--- config.mk ---
export PLATFORM = asap7
export DESIGN_NAME = rst_seq_ctrl
export DESIGN_NICKNAME = d
export VERILOG_FILES = /design/src/rtl/rst_seq_pkg.sv /design/src/rtl/rst_seq_debounce.sv /design/src/rtl/rst_seq_ctrl.sv
export SDC_FILE = /design/constraint.sdc
export NUM_CORES = 1
export LEC_CHECK = 0
export ABC_CLOCK_PERIOD_IN_PS = 370
export BUFFER_PORTS_ARGS = -buffer_cell BUFx2_ASAP7_75t_R
export CAP_MARGIN = 30
export CORE_MARGIN = 2.5
export CORE_UTILIZATION = 50
export CORNER = BC
export CTS_CLUSTER_DIAMETER = 20
export DETAILED_ROUTE_END_ITERATION = 7
export GPL_TIMING_DRIVEN = 0
export PLACE_DENSITY = 0.75
export SLEW_MARGIN = 15
export SYNTH_ARGS = -nofsm -noshare
export SYNTH_HDL_FRONTEND = slang
export SYNTH_SLANG_ARGS = --single-unit
--- constraint.sdc ---
# times in ps, capacitances in fF
create_clock -name clk_sys_i -period 370 [get_ports clk_sys_i]
set_input_delay 37 -clock clk_sys_i [delete_from_list [all_inputs] [get_ports clk_sys_i]]
set_output_delay 37 -clock clk_sys_i [all_outputs]
set_load 1 [all_outputs]
--- src/rtl/rst_seq_pkg.sv ---
// Shared types for the reset sequencer: FSM state and reset-cause encodings.
// Latency: n/a (types and constants only).
// Backpressure: n/a.
package rst_seq_pkg;

  localparam int RstCauseW = 2;

  typedef enum logic [1:0] {
    StReset   = 2'd0,
    StHold    = 2'd1,
    StRelease = 2'd2,
    StRun     = 2'd3
  } rst_seq_state_e;

  typedef enum logic [RstCauseW-1:0] {
    RstCausePor = 2'd0,
    RstCausePll = 2'd1,
    RstCauseBtn = 2'd2,
    RstCauseSw  = 2'd3
  } rst_cause_e;

  function automatic int max3(input int a, input int b, input int c);
    int m;
    m = (a > b) ? a : b;
    return (m > c) ? m : c;
  endfunction

endpackage

--- src/rtl/rst_seq_debounce.sv ---
// 2-flop synchronizer for an async level input, with an optional debounce filter.
// Latency: 2 cycles sync; with debounce, DebounceCycles further cycles of stable level.
// Backpressure: none (free-running level path).
// Ports: clk_sys_i/rst_sys_ni clock and async active-low reset, d_i raw async level,
//        q_o synchronized (and optionally debounced) level; all flops reset to 0.
module rst_seq_debounce #(
  parameter int DebounceCycles = 1024,
  parameter bit DebounceEn     = 1'b1
) (
  input  logic clk_sys_i,
  input  logic rst_sys_ni,
  input  logic d_i,
  output logic q_o
);

  logic sync_q1;
  logic sync_q2;

  always_ff @(posedge clk_sys_i or negedge rst_sys_ni) begin
    if (!rst_sys_ni) begin
      sync_q1 <= 1'b0;
      sync_q2 <= 1'b0;
    end else begin
      sync_q1 <= d_i;
      sync_q2 <= sync_q1;
    end
  end

  if (DebounceEn) begin : g_debounce
    localparam int DbW = $clog2(DebounceCycles) + 1;

    logic [DbW-1:0] cnt_q;
    logic           state_q;

    // cnt_q counts consecutive samples that disagree with the accepted state;
    // any agreeing sample restarts the count, so bounces never accumulate.
    always_ff @(posedge clk_sys_i or negedge rst_sys_ni) begin
      if (!rst_sys_ni) begin
        cnt_q   <= '0;
        state_q <= 1'b0;
      end else if (sync_q2 == state_q) begin
        cnt_q <= '0;
      end else if (cnt_q == DbW'(DebounceCycles - 1)) begin
        cnt_q   <= '0;
        state_q <= sync_q2;
      end else begin
        cnt_q <= cnt_q + 1'b1;
      end
    end

    assign q_o = state_q;
  end else begin : g_sync_only
    assign q_o = sync_q2;
  end

endmodule

--- src/rtl/rst_seq_ctrl.sv ---
// Reset sequencer: merges PLL lock, button and software sources, then releases
// active-low domain resets in order. Latency: domain k released HoldCycles+k*StepCycles
// after sources clear; source-to-assert 1 cycle after sync/debounce. Backpressure: none.
// Ports: clk_sys_i, rst_sys_ni (async active-low), pll_locked_i, btn_rst_ni (async),
//        sw_rst_req_i (sync pulse); dom_rst_no, seq_done_o, rst_cause_o (all registered).
// Build option: RST_SEQ_BTN_DEBOUNCE_EN enables the button debounce filter.
module rst_seq_ctrl
  import rst_seq_pkg::*;
#(
  parameter int NumDomains     = 3,
  parameter int HoldCycles     = 16,
  parameter int StepCycles     = 8,
  parameter int DebounceCycles = 1024
) (
  input  logic                  clk_sys_i,
  input  logic                  rst_sys_ni,
  input  logic                  pll_locked_i,
  input  logic                  btn_rst_ni,
  input  logic                  sw_rst_req_i,
  output logic [NumDomains-1:0] dom_rst_no,
  output logic                  seq_done_o,
  output logic [RstCauseW-1:0]  rst_cause_o
);

  localparam int CntW = $clog2(max3(HoldCycles, StepCycles, DebounceCycles)) + 1;
  localparam int IdxW = $clog2(NumDomains) + 1;

`ifdef RST_SEQ_BTN_DEBOUNCE_EN
  localparam bit BtnDebounceEn = 1'b1;
`else
  localparam bit BtnDebounceEn = 1'b0;
`endif

  logic lock_s;
  logic btn_s;

  rst_seq_debounce #(
    .DebounceCycles(DebounceCycles),
    .DebounceEn    (1'b0)
  ) u_lock_sync (
    .clk_sys_i (clk_sys_i),
    .rst_sys_ni(rst_sys_ni),
    .d_i       (pll_locked_i),
    .q_o       (lock_s)
  );

  rst_seq_debounce #(
    .DebounceCycles(DebounceCycles),
    .DebounceEn    (BtnDebounceEn)
  ) u_btn_sync (
    .clk_sys_i (clk_sys_i),
    .rst_sys_ni(rst_sys_ni),
    .d_i       (btn_rst_ni),
    .q_o       (btn_s)
  );

  // Software requests only matter once the sequence has started; in RESET the
  // hardware sources alone decide when HOLD begins.
  logic hw_src;
  logic src_active;
  assign hw_src     = ~lock_s | ~btn_s;
  assign src_active = hw_src | sw_rst_req_i;

  rst_cause_e cause_d;
  always_comb begin
    cause_d = RstCauseSw;
    if (!lock_s)     cause_d = RstCausePll;
    else if (!btn_s) cause_d = RstCauseBtn;
  end

  rst_seq_state_e        state_q;
  logic [CntW-1:0]       cnt_q;
  logic [IdxW-1:0]       idx_q;
  logic [NumDomains-1:0] dom_q;
  logic                  done_q;
  rst_cause_e            cause_q;

  always_ff @(posedge clk_sys_i or negedge rst_sys_ni) begin
    if (!rst_sys_ni) begin
      state_q <= StReset;
      cnt_q   <= '0;
      idx_q   <= '0;
      dom_q   <= '0;
      done_q  <= 1'b0;
      cause_q <= RstCausePor;
    end else if (state_q == StReset) begin
      if (!hw_src) begin
        state_q <= StHold;
        cnt_q   <= CntW'(HoldCycles - 1);
      end
    end else if (src_active) begin
      state_q <= StReset;
      cnt_q   <= '0;
      idx_q   <= '0;
      dom_q   <= '0;
      done_q  <= 1'b0;
      cause_q <= cause_d;
    end else begin
      case (state_q)
        StHold: begin
          if (cnt_q == '0) begin
            dom_q[0] <= 1'b1;
            idx_q    <= IdxW'(1);
            if (NumDomains == 1) begin
              state_q <= StRun;
              done_q  <= 1'b1;
            end else begin
              state_q <= StRelease;
              cnt_q   <= CntW'(StepCycles - 1);
            end
          end else begin
            cnt_q <= cnt_q - 1'b1;
          end
        end
        StRelease: begin
          if (cnt_q == '0) begin
            dom_q <= dom_q | (NumDomains'(1) << idx_q);
            if (idx_q == IdxW'(NumDomains - 1)) begin
              state_q <= StRun;
              done_q  <= 1'b1;
            end else begin
              idx_q <= idx_q + 1'b1;
              cnt_q <= CntW'(StepCycles - 1);
            end
          end else begin
            cnt_q <= cnt_q - 1'b1;
          end
        end
        default: ;
      endcase
    end
  end

  assign dom_rst_no  = dom_q;
  assign seq_done_o  = done_q;
  assign rst_cause_o = cause_q;

endmodule
==> results of run 1 <==
## cells in the final DEF, fill, tap and decap left out, drive strengths merged
master / n
DFFASRHQN: 26
OA22: 1
AO221: 2
AO22: 1
TIEHI: 26
NAND2: 11
OR3: 5
INV: 21
XOR2: 2
NAND3: 1
OA21: 9
NOR2: 5
AND5: 3
OR2: 3
AO32: 6
AND2: 8
OA211: 1
BUF: 19
OAI21: 6
AND4: 3
AO31: 1
OR4: 2
NOR3: 2
OAI22: 2
AO21: 13
OA33: 1
AND3: 4
AOI21: 2
## stage by stage
stage / instances / instance area [um^2] / utilization
global route: 232 / 24.8 / 0.621
detailed placement: 226 / 24.3 / 0.610
global placement: 226 / 24.3 / 0.610
finish: 232 / 24.8 / 0.621
floorplan: 170 / 22.3 / -
CTS: 232 / 24.8 / 0.621
## final timing paths
kind / slack [ps] / cells after the start / endpoint
max: 154 / 5 / state_q[0]$_DFFE_PN0P_
min reg2reg: 32 / 1 / u_lock_sync.q_o$_DFF_PN0_
min in group asynchronous: 7 / 1 / cnt_q[7]$_DFFE_PN0P_
max in group asynchronous: 344 / 1 / u_lock_sync.sync_q1$_DFF_PN0_
min: 6 / 2 / u_lock_sync.sync_q1$_DFF_PN0_
max reg2reg: 154 / 5 / state_q[0]$_DFFE_PN0P_
## per-layer routing
| metal | track usage | part of all wire | up-vias |
|---|---|---|---|
| M7 | 0 | 0 | - |
| M6 | 0 | 0 | 0 |
| M1 | - | - | 566 |
| M5 | 0.0109 | 0.035 | 0 |
| M4 | 0.00951 | 0.065 | 14 |
| M2 | 0.0747 | 0.37 | 822 |
| M3 | 0.0717 | 0.52 | 81 |
## registers in the layout, summed over array words and instances, names as in the netlist
| register | count |
|---|---|
| cnt_q | 11 |
| dom_rst_no | 3 |
| idx_q | 3 |
| rst_cause_o | 2 |
| seq_done_o | 1 |
| state_q | 2 |
| u_btn_sync.q_o | 1 |
| u_btn_sync.sync_q1 | 1 |
| u_lock_sync.q_o | 1 |
| u_lock_sync.sync_q1 | 1 |
## power groups by stage
stage / combinational [uW] / sequential, uW / clock (uW)
detailed placement: 175 / 136 / 0
floorplan: 152 / 133 / 0
CTS: 176 / 133 / 46.3
global placement: 173 / 135 / 0
finish: 175 / 133 / 45.6
global route: 184 / 135 / 49.3
## worst register-to-register path, stage delays in order (launching register included)
cell         delay (ps)
DFFASRHQNx1          55
AND5x2               39
AND4x2               41
OR2x2                26
AND5x1               29
AO21x2               13
## layout make-up
type                    instances  share of cell area
tie cells                      26              0.0459
flip-flops and latches         26               0.398
multi-input cells              94               0.408
well taps                      46              0.0541
inverters                      20              0.0353
clock buffers                   3             0.00882
repair buffers                 12              0.0353
plain buffers                   4              0.0118
clock inverters                 1             0.00294
## logic make-up (layout without fill, tap and decap cells)
kind of cell | count (synthesis) | after routing | synth area share
other | 1 | 26 | 0.00206
buffers and inverters | 24 | 40 | 0.0551
XOR/XNOR | 2 | 2 | 0.0151
AO/OA/AOI/OAI | 45 | 45 | 0.239
AND/OR/NAND/NOR | 47 | 47 | 0.224
flip-flops | 26 | 26 | 0.465
## cell usage after synthesis
master and n:
OA211x2 1, AO21x2 1, AO31x2 1, NAND3x1 1, AND5x1 2, AOI21x1 2
AO32x1 6, AO221x1 2, INVx1 20, OR4x1 2, NAND2x1 11, OA22x2 1
BUFx2 4, DFFASRHQNx1 26, AND4x2 1, OAI21x1 6, XOR2x2 2, OA21x2 9
NOR2x2 1, TIEHIx1 1, AND5x2 1, OR2x2 3, OA33x2 1, AO21x1 12
NOR3x1 2, OAI22x1 2, AND3x1 4, NOR2x1 4, AND4x1 2, AO22x1 1
OR3x1 5, AND2x2 8
==> results.sh, run 1 <==
export IMPL_drt_total_wl_um=372
export IMPL_gp_congestion=0.490
export IMPL_worstHoldStart="pll_locked_i"
export IMPL_insertion_delay_ps=38
export IMPL_cts_root_buf="BUFx2"
export IMPL_via_per_inst=6.39
export IMPL_finClkSkew_ps=3.81
export IMPL_p_seq_frac=0.376
export IMPL_crit_arrival_ps=241
export IMPL_setup_worst_path_class="reg -> reg"
export IMPL_synth_cell_types=32
export IMPL_antenna_left=0
export IMPL_outcome="completed"
export IMPL_grt_usage=0.0346
export IMPL_grt_overflow=0
export IMPL_ys_warn_count=1
export IMPL_portBuffers=10
export IMPL_core_area_um2=39.9
export IMPL_drc=0
export IMPL_first_pass_iters=4
export IMPL_grt_pass1_wl_um=623
export IMPL_post_drt_wl_per_cell_um=1.60
export IMPL_intPower_uw=210
export IMPL_io_pins=11
export IMPL_timing_rr_start="cnt_q[3]$_DFFE_PN0P_"
export IMPL_die_h_um=11.5
export IMPL_swShare=0.406
export IMPL_whs_ps=6.21
export IMPL_ir_worst_vdd_uv=4070
export IMPL_finalCritPeriodShare=0.583
export IMPL_multi_input_area_um2=10.1
export IMPL_cp_max_fo=6
export IMPL_cts_htree_levels=1
export IMPL_grt_max_degree=27
export IMPL_synth_area_per_cell_um2=0.146
export IMPL_clock_sinks=26
export IMPL_dp_hpwl_um=291
export IMPL_pwr_share_comb=0.495
export IMPL_hp_class="in -> reg"
export IMPL_start_util=0.531
export IMPL_netlist_instances=145
export IMPL_end_kind="register"
export IMPL_n_antenna_cell=0
export IMPL_fin_crit_ps=216
export IMPL_cp_cell_sequence="AND5x2 -> AND4x2 -> OR2x2 -> AND5x1 -> AO21x2"
export IMPL_report_power_total_uw=354
export IMPL_p_leak_uw=0.0110
export IMPL_cp_start_kind="register"
export IMPL_rsz0062_at_grt="no"
export IMPL_cts_made_buffers=3
export IMPL_hold_buffers=2
export IMPL_yosys_register_bits=26
export IMPL_row_count=23
export IMPL_syn_to_final_growth_pct=17.0
export IMPL_drive_above_1_share=0.269
export IMPL_p_switching_uw=144
export IMPL_cpPeakStageDelay_ps=55
export IMPL_slew_headroom=0.737
export IMPL_maxSlewViolCount=0
export IMPL_yosys_area_top_type_share=0.465
export IMPL_num_vias=1483
export IMPL_regArea_um2=9.86
export IMPL_critPathSlowestCell="DFFASRHQNx1"
export IMPL_cp_num_buf_inv=0
export IMPL_maxCapViolCount=0
export IMPL_crit_required_ps=395
export IMPL_synth_area_leaders="DFFASRHQNx1, AO21x1, NAND2x1"
export IMPL_fin_ws_ps=154
export IMPL_setup_viol=0
export IMPL_die_x_um=11.5
export IMPL_cts_resized=0
export IMPL_worst_pin_slew_ps=84.2
export IMPL_place_ws_ps=158
export IMPL_fmax_mhz=4630
export IMPL_die_area_um2=132
export IMPL_post_cts_setup_buffers=0
export IMPL_fillers=215
export IMPL_tns_ps=0
export IMPL_clk_path_buf_depth=2
export IMPL_route_m4_wl_um=24
export IMPL_yosys_area_top_type="DFFASRHQNx1"
export IMPL_cp_top_family="simple AND/OR/NAND/NOR gates"
export IMPL_nets=192
export IMPL_cts_tree="done"
export IMPL_wl_m3_um=195
export IMPL_wl_m2_um=137
export IMPL_syn_area_um2=21.2
export IMPL_ys_seq_area_frac=0.465
export IMPL_cp_startpoint="cnt_q[3]$_DFFE_PN0P_"
export IMPL_hold_viol_final=0
export IMPL_drtIter0Drc=75
export IMPL_clkTransAtPathRegs_ps=33
export IMPL_power_frac_clock=0.129
export IMPL_p_per_area_mw_per_mm2=14300
export IMPL_grt_pass1_vias=1298
(Power assumes the default switching activity.)
==> run 2, diff against run 1 <==
- ABC_CLOCK_PERIOD_IN_PS: 370 -> 186
- PLACE_DENSITY: 0.75 -> 0.77
- clock period: 370 -> 186 ps (I/O delays scaled with it)
==> run 2 against run 1 <==
Effect of this change: the run now ends with setup timing unresolved; sequential power grew 91%; total power grew 120%; clock-buffer cell count is the same; combinational power grew 140%; setup slack lost 170 ps.
==> results.sh, run 2 (synthesized netlist as in run 1, its figures left out) <==
export IMPL_intPower_uw=462
export IMPL_clock_sinks=26
export IMPL_drc=0
export IMPL_cp_top_family="simple AND/OR/NAND/NOR gates"
export IMPL_whs_ps=4.26
export IMPL_wl_m2_um=145
export IMPL_cp_cell_sequence="AND5x2 -> AND4x2 -> BUFx3 -> AND4x1 -> NAND2x1 -> OAI21x1"
export IMPL_maxCapViolCount=0
export IMPL_regMostFlops="cnt_q"
export IMPL_mostFrequentLayoutCells="DFFASRHQNx1, TIEHIx1, BUFx2"
export IMPL_crit_arrival_ps=222
export IMPL_die_x_um=11.5
export IMPL_swShare=0.398
export IMPL_cts_htree_levels=1
export IMPL_final_area_um2=27.4
export IMPL_pwr_share_comb=0.549
export IMPL_p_seq_frac=0.331
export IMPL_rsz0062_at_grt="yes"
export IMPL_grt_max_degree=18
export IMPL_syn_to_final_growth_pct=29.5
export IMPL_cts_root_buf="BUFx2"
export IMPL_cp_num_buf_inv=1
export IMPL_clk_path_buf_depth=2
export IMPL_worst_pin_slew_ps=56.1
export IMPL_num_vias=1589
export IMPL_first_pass_iters=3
export IMPL_fmax_mhz=5070
export IMPL_nets=215
export IMPL_hold_viol_final=0
export IMPL_post_drt_wl_per_cell_um=1.60
export IMPL_place_ws_ps=-24.9
export IMPL_p_leak_uw=0.0139
export IMPL_cp_start_kind="register"
export IMPL_power_frac_clock=0.121
export IMPL_maxSlewViolCount=0
export IMPL_n_antenna_cell=0
export IMPL_slew_headroom=0.825
export IMPL_die_h_um=11.5
export IMPL_io_pins=11
export IMPL_hp_class="in -> async"
export IMPL_fin_cells=255
export IMPL_dpl_cell_area_um2=24.3
export IMPL_clkTransAtPathRegs_ps=36
export IMPL_grt_pass1_vias=1453
export IMPL_violations="setup timing"
export IMPL_fin_ws_ps=-11.3
export IMPL_cp_max_fo=5
export IMPL_finClkSkew_ps=4.83
export IMPL_dp_cells=226
export IMPL_insertion_delay_ps=39
export IMPL_drt_total_wl_um=407
export IMPL_ir_worst_vdd_uv=8810
export IMPL_grt_overflow=0
export IMPL_route_m4_wl_um=28
export IMPL_start_util=0.531
export IMPL_fin_crit_ps=197
export IMPL_p_switching_uw=305
export IMPL_wl_m3_um=225
export IMPL_drtIter0Drc=58
export IMPL_end_kind="register"
export IMPL_cts_tree="done"
export IMPL_cpPeakStageDelay_ps=49
export IMPL_crit_required_ps=211
export IMPL_setup_viol=17
export IMPL_portBuffers=10
export IMPL_p_per_area_mw_per_mm2=28000
export IMPL_largest_register_ffs=11
export IMPL_row_count=23
export IMPL_outcome="complete, but fails checks"
export IMPL_grt_pass1_wl_um=677
export IMPL_core_area_um2=39.9
export IMPL_tns_ps=-77.2
export IMPL_die_area_um2=132
export IMPL_drive_above_1_share=0.373
export IMPL_gp_congestion=0.497
export IMPL_antenna_left=0
export IMPL_via_per_inst=6.23
export IMPL_setup_worst_path_class="reg -> reg"
export IMPL_finalCritPeriodShare=1.06
export IMPL_cts_made_buffers=3
export IMPL_dp_hpwl_um=289
export IMPL_grt_usage=0.0374
export IMPL_critPathSlowestCell="DFFASRHQNx1"
-- run 2: final timing paths --
| check | from | endpoint | slack [ps] | depth (start not counted) |
|---|---|---|---|---|
| max | cnt_q[4]$_DFFE_PN0P_ | dom_rst_no[2]$_DFFE_PN0P_ | -11 | 6 |
| min | rst_sys_ni | idx_q[1]$_DFFE_PN0P_ | 4 | 3 |
| max reg2reg | cnt_q[4]$_DFFE_PN0P_ | dom_rst_no[2]$_DFFE_PN0P_ | -11 | 6 |
| min reg2reg | u_btn_sync.sync_q1$_DFF_PN0_ | u_btn_sync.q_o$_DFF_PN0_ | 32 | 1 |
| max in group asynchronous | rst_sys_ni | dom_rst_no[1]$_DFFE_PN0P_ | 135 | 4 |
| min in group clk_sys_i | pll_locked_i | u_lock_sync.sync_q1$_DFF_PN0_ | 11 | 4 |
-- run 2: repair_timing --
action                                  CTS  global route
gates resized for setup                   6             5
hold endpoints to repair                 28             0
pin swaps                                 8             4
endpoints found under the setup margin   19            18
setup buffers                            12             4
hold buffers                              9             0
-- run 2: worst reg2reg max path, stage by stage, from the launching register on --
cell and delay (ps):
DFFASRHQNx1 49, AND5x2 33, AND4x2 37, BUFx3 18
AND4x1 26, NAND2x1 13, OAI21x1 9
-- run 2: area by class of cell --
class / count / area (um^2)
timing repair buffer: 35 / 2.90
inverter: 20 / 0.875
tie: 26 / 1.14
clock buffer: 3 / 0.219
sequential: 26 / 9.86
buffer: 4 / 0.379
clock inverter: 1 / 0.0729
fill: 205 / 12.5
tap: 46 / 1.34
multi-input combinational: 94 / 10.7
-- run 2: power by group through the flow --
stage               clock network (uW)  logic [uW]  registers [uW]
global route                       102         439             256
detailed placement                   0         346             272
finish                            92.6         421             254
floorplan                            0         302             265
CTS                               93.2         409             254
global placement                     0         343             269
-- run 2: metrics by stage --
stage          total power [uW]   util
2_1_floorplan               567      -
3_3_place_gp                612  0.610
3_5_place_dp                618  0.610
4_1_cts                     756  0.670
5_1_grt                     797  0.688
6_report                    767  0.688
-- run 2: routing by layer --
metal / global-route usage / part of all wire
M2: 0.0800 / 0.36
M3: 0.0805 / 0.55
M4: 0.0116 / 0.069
M5: 0.00758 / 0.017
M6: 0 / 0
M7: 0 / 0
==> run 3, diff against run 2 <==
- CTS_BUF_LIST: unset -> BUFx8_ASAP7_75t_R
==> run 3 against run 2 <==
Effect of this change: the run still ends with setup timing unresolved; die area unchanged; design area stayed put; core utilization did not move.
==> results.sh, run 3 (synthesized netlist as in run 1, its figures left out) <==
export IMPL_top_layer="M5"
export IMPL_n_antenna_cell=0
export IMPL_rsz0062_at_grt="yes"
export IMPL_grt_pass1_vias=1415
export IMPL_fin_crit_ps=192
export IMPL_intPower_uw=523
export IMPL_start_util=0.531
export IMPL_core_area_um2=39.9
export IMPL_crit_arrival_ps=215
export IMPL_cts_made_buffers=3
export IMPL_die_area_um2=132
export IMPL_clkTransAtPathRegs_ps=15
export IMPL_wl_m2_um=148
export IMPL_num_vias=1613
export IMPL_drc=0
export IMPL_tns_ps=-45.0
export IMPL_row_count=23
export IMPL_p_per_area_mw_per_mm2=30400
export IMPL_cp_start_kind="register"
export IMPL_fmax_mhz=5210
export IMPL_die_h_um=11.5
export IMPL_mostFrequentLayoutCells="DFFASRHQNx1, TIEHIx1, INVx1"
export IMPL_r2r_end="idx_q[1]$_DFFE_PN0P_"
export IMPL_via_per_inst=6.35
export IMPL_antenna_left=0
export IMPL_largest_register_ffs=11
export IMPL_drt_total_wl_um=412
export IMPL_cp_max_fo=6
export IMPL_maxSlewViolCount=0
export IMPL_final_area_um2=27.4
export IMPL_timing_rr_start="state_q[1]$_DFFE_PN0P_"
export IMPL_dpl_cell_area_um2=24.3
export IMPL_hold_viol_final=0
export IMPL_gp_congestion=0.497
export IMPL_utilization=0.688
export IMPL_setup_viol=14
export IMPL_route_m4_wl_um=33
export IMPL_nets=214
export IMPL_die_x_um=11.5
export IMPL_p_switching_uw=310
export IMPL_worst_pin_slew_ps=83.2
export IMPL_first_pass_iters=4
export IMPL_syn_to_final_growth_pct=29.5
export IMPL_hp_class="in -> reg"
export IMPL_slew_headroom=0.740
export IMPL_cts_htree_levels=1
export IMPL_io_pins=11
export IMPL_outcome="complete, but fails checks"
export IMPL_r2r_setup_slack_ps=-6
export IMPL_cp_startpoint="state_q[1]$_DFFE_PN0P_"
export IMPL_portBuffers=10
export IMPL_ir_worst_vdd_uv=10500
export IMPL_violations="setup timing"
export IMPL_cts_tree="done"
export IMPL_grt_usage=0.0370
export IMPL_dp_hpwl_um=289
export IMPL_clock_sinks=26
export IMPL_cts_root_buf="BUFx8"
export IMPL_swShare=0.372
export IMPL_place_ws_ps=-24.9
export IMPL_wl_m3_um=219
export IMPL_drive_above_1_share=0.361
export IMPL_regMostFlops="cnt_q"
export IMPL_post_drt_wl_per_cell_um=1.62
export IMPL_finClkSkew_ps=2.53
export IMPL_whs_ps=4.47
export IMPL_crit_required_ps=209
export IMPL_finalCritPeriodShare=1.03
export IMPL_p_leak_uw=0.0139
export IMPL_grt_max_degree=27
export IMPL_rr_worst_depth=7
export IMPL_maxCapViolCount=0
export IMPL_drtIter0Drc=55
export IMPL_clk_path_buf_depth=2
export IMPL_power_frac_clock=0.174
export IMPL_fin_ws_ps=-6.04
export IMPL_insertion_delay_ps=36
export IMPL_cp_endpoint="idx_q[1]$_DFFE_PN0P_"
export IMPL_setup_worst_path_class="reg -> reg"
export IMPL_p_seq_frac=0.306
export IMPL_end_kind="register"
export IMPL_grt_pass1_wl_um=668
export IMPL_pwr_share_comb=0.519
export IMPL_grt_overflow=0
[run 3: cell types whose count changed in the layout (fill, tap and decap cells not counted), sizes merged]
| cell | change |
|---|---|
| BUF | -1 |
[run 3: cell type report]
type | instances | area [um^2]
fill | 195 | 12.5
buffer | 4 | 0.365
inverter | 20 | 0.875
multi-input combinational | 94 | 10.5
tie | 26 | 1.14
tap | 46 | 1.34
sequential | 26 | 9.86
timing repair buffer | 34 | 2.76
clock buffer | 3 | 0.525
clock inverter | 1 | 0.0729
[run 3: worst min path at each step]
stage	from	end	slack, ps	depth (start not counted)
floorplan	rst_sys_ni	cnt_q[0]$_DFFE_PN0P_	2	0
global placement	btn_rst_ni	u_btn_sync.sync_q1$_DFF_PN0_	20	1
finish	btn_rst_ni	u_btn_sync.sync_q1$_DFF_PN0_	4	3
global route	btn_rst_ni	u_btn_sync.sync_q1$_DFF_PN0_	4	3
detailed placement	btn_rst_ni	u_btn_sync.sync_q1$_DFF_PN0_	20	1
CTS	pll_locked_i	u_lock_sync.sync_q1$_DFF_PN0_	5	3
[run 3: per-layer routing]
metal | vias up | GRT usage
M3 | 111 | 0.0764
M4 | 12 | 0.00951
M5 | 0 | 0.0112
M7 | - | 0
M1 | 609 | -
M2 | 881 | 0.0815
M6 | 0 | 0
[run 3: what timing repair did]
item | 4_1_cts | 5_1_grt
hold buffers | 5 | 0
endpoints found under the hold margin | 28 | 0
endpoints found under the setup margin | 19 | 18
pin swaps | 10 | 5
setup buffers | 12 | 7
resized for setup | 6 | 1
[run 3: power by group through the flow]
stage               Sequential, uW  Combinational [uW]  Clock [uW]
global route                   257                 451         154
floorplan                      265                 302           0
finish                         255                 433         145
CTS                            255                 410         147
detailed placement             272                 346           0
global placement               269                 343           0
[run 3: metrics by stage]
| stage | total power [uW] | std cells |
|---|---|---|
| 2_1_floorplan | 567 | 170 |
| 4_1_cts | 812 | 247 |
| 6_report | 833 | 254 |
| 3_5_place_dp | 618 | 226 |
| 5_1_grt | 863 | 254 |
| 3_3_place_gp | 612 | 226 |
[run 3: worst max-delay path, stage by stage (launching register included)]
cell	delay (ps)
DFFASRHQNx1	46
BUFx6f	18
OR4x1	35
NOR2x1	20
BUFx3	18
AO21x1	13
OR3x1	11
AO32x1	17
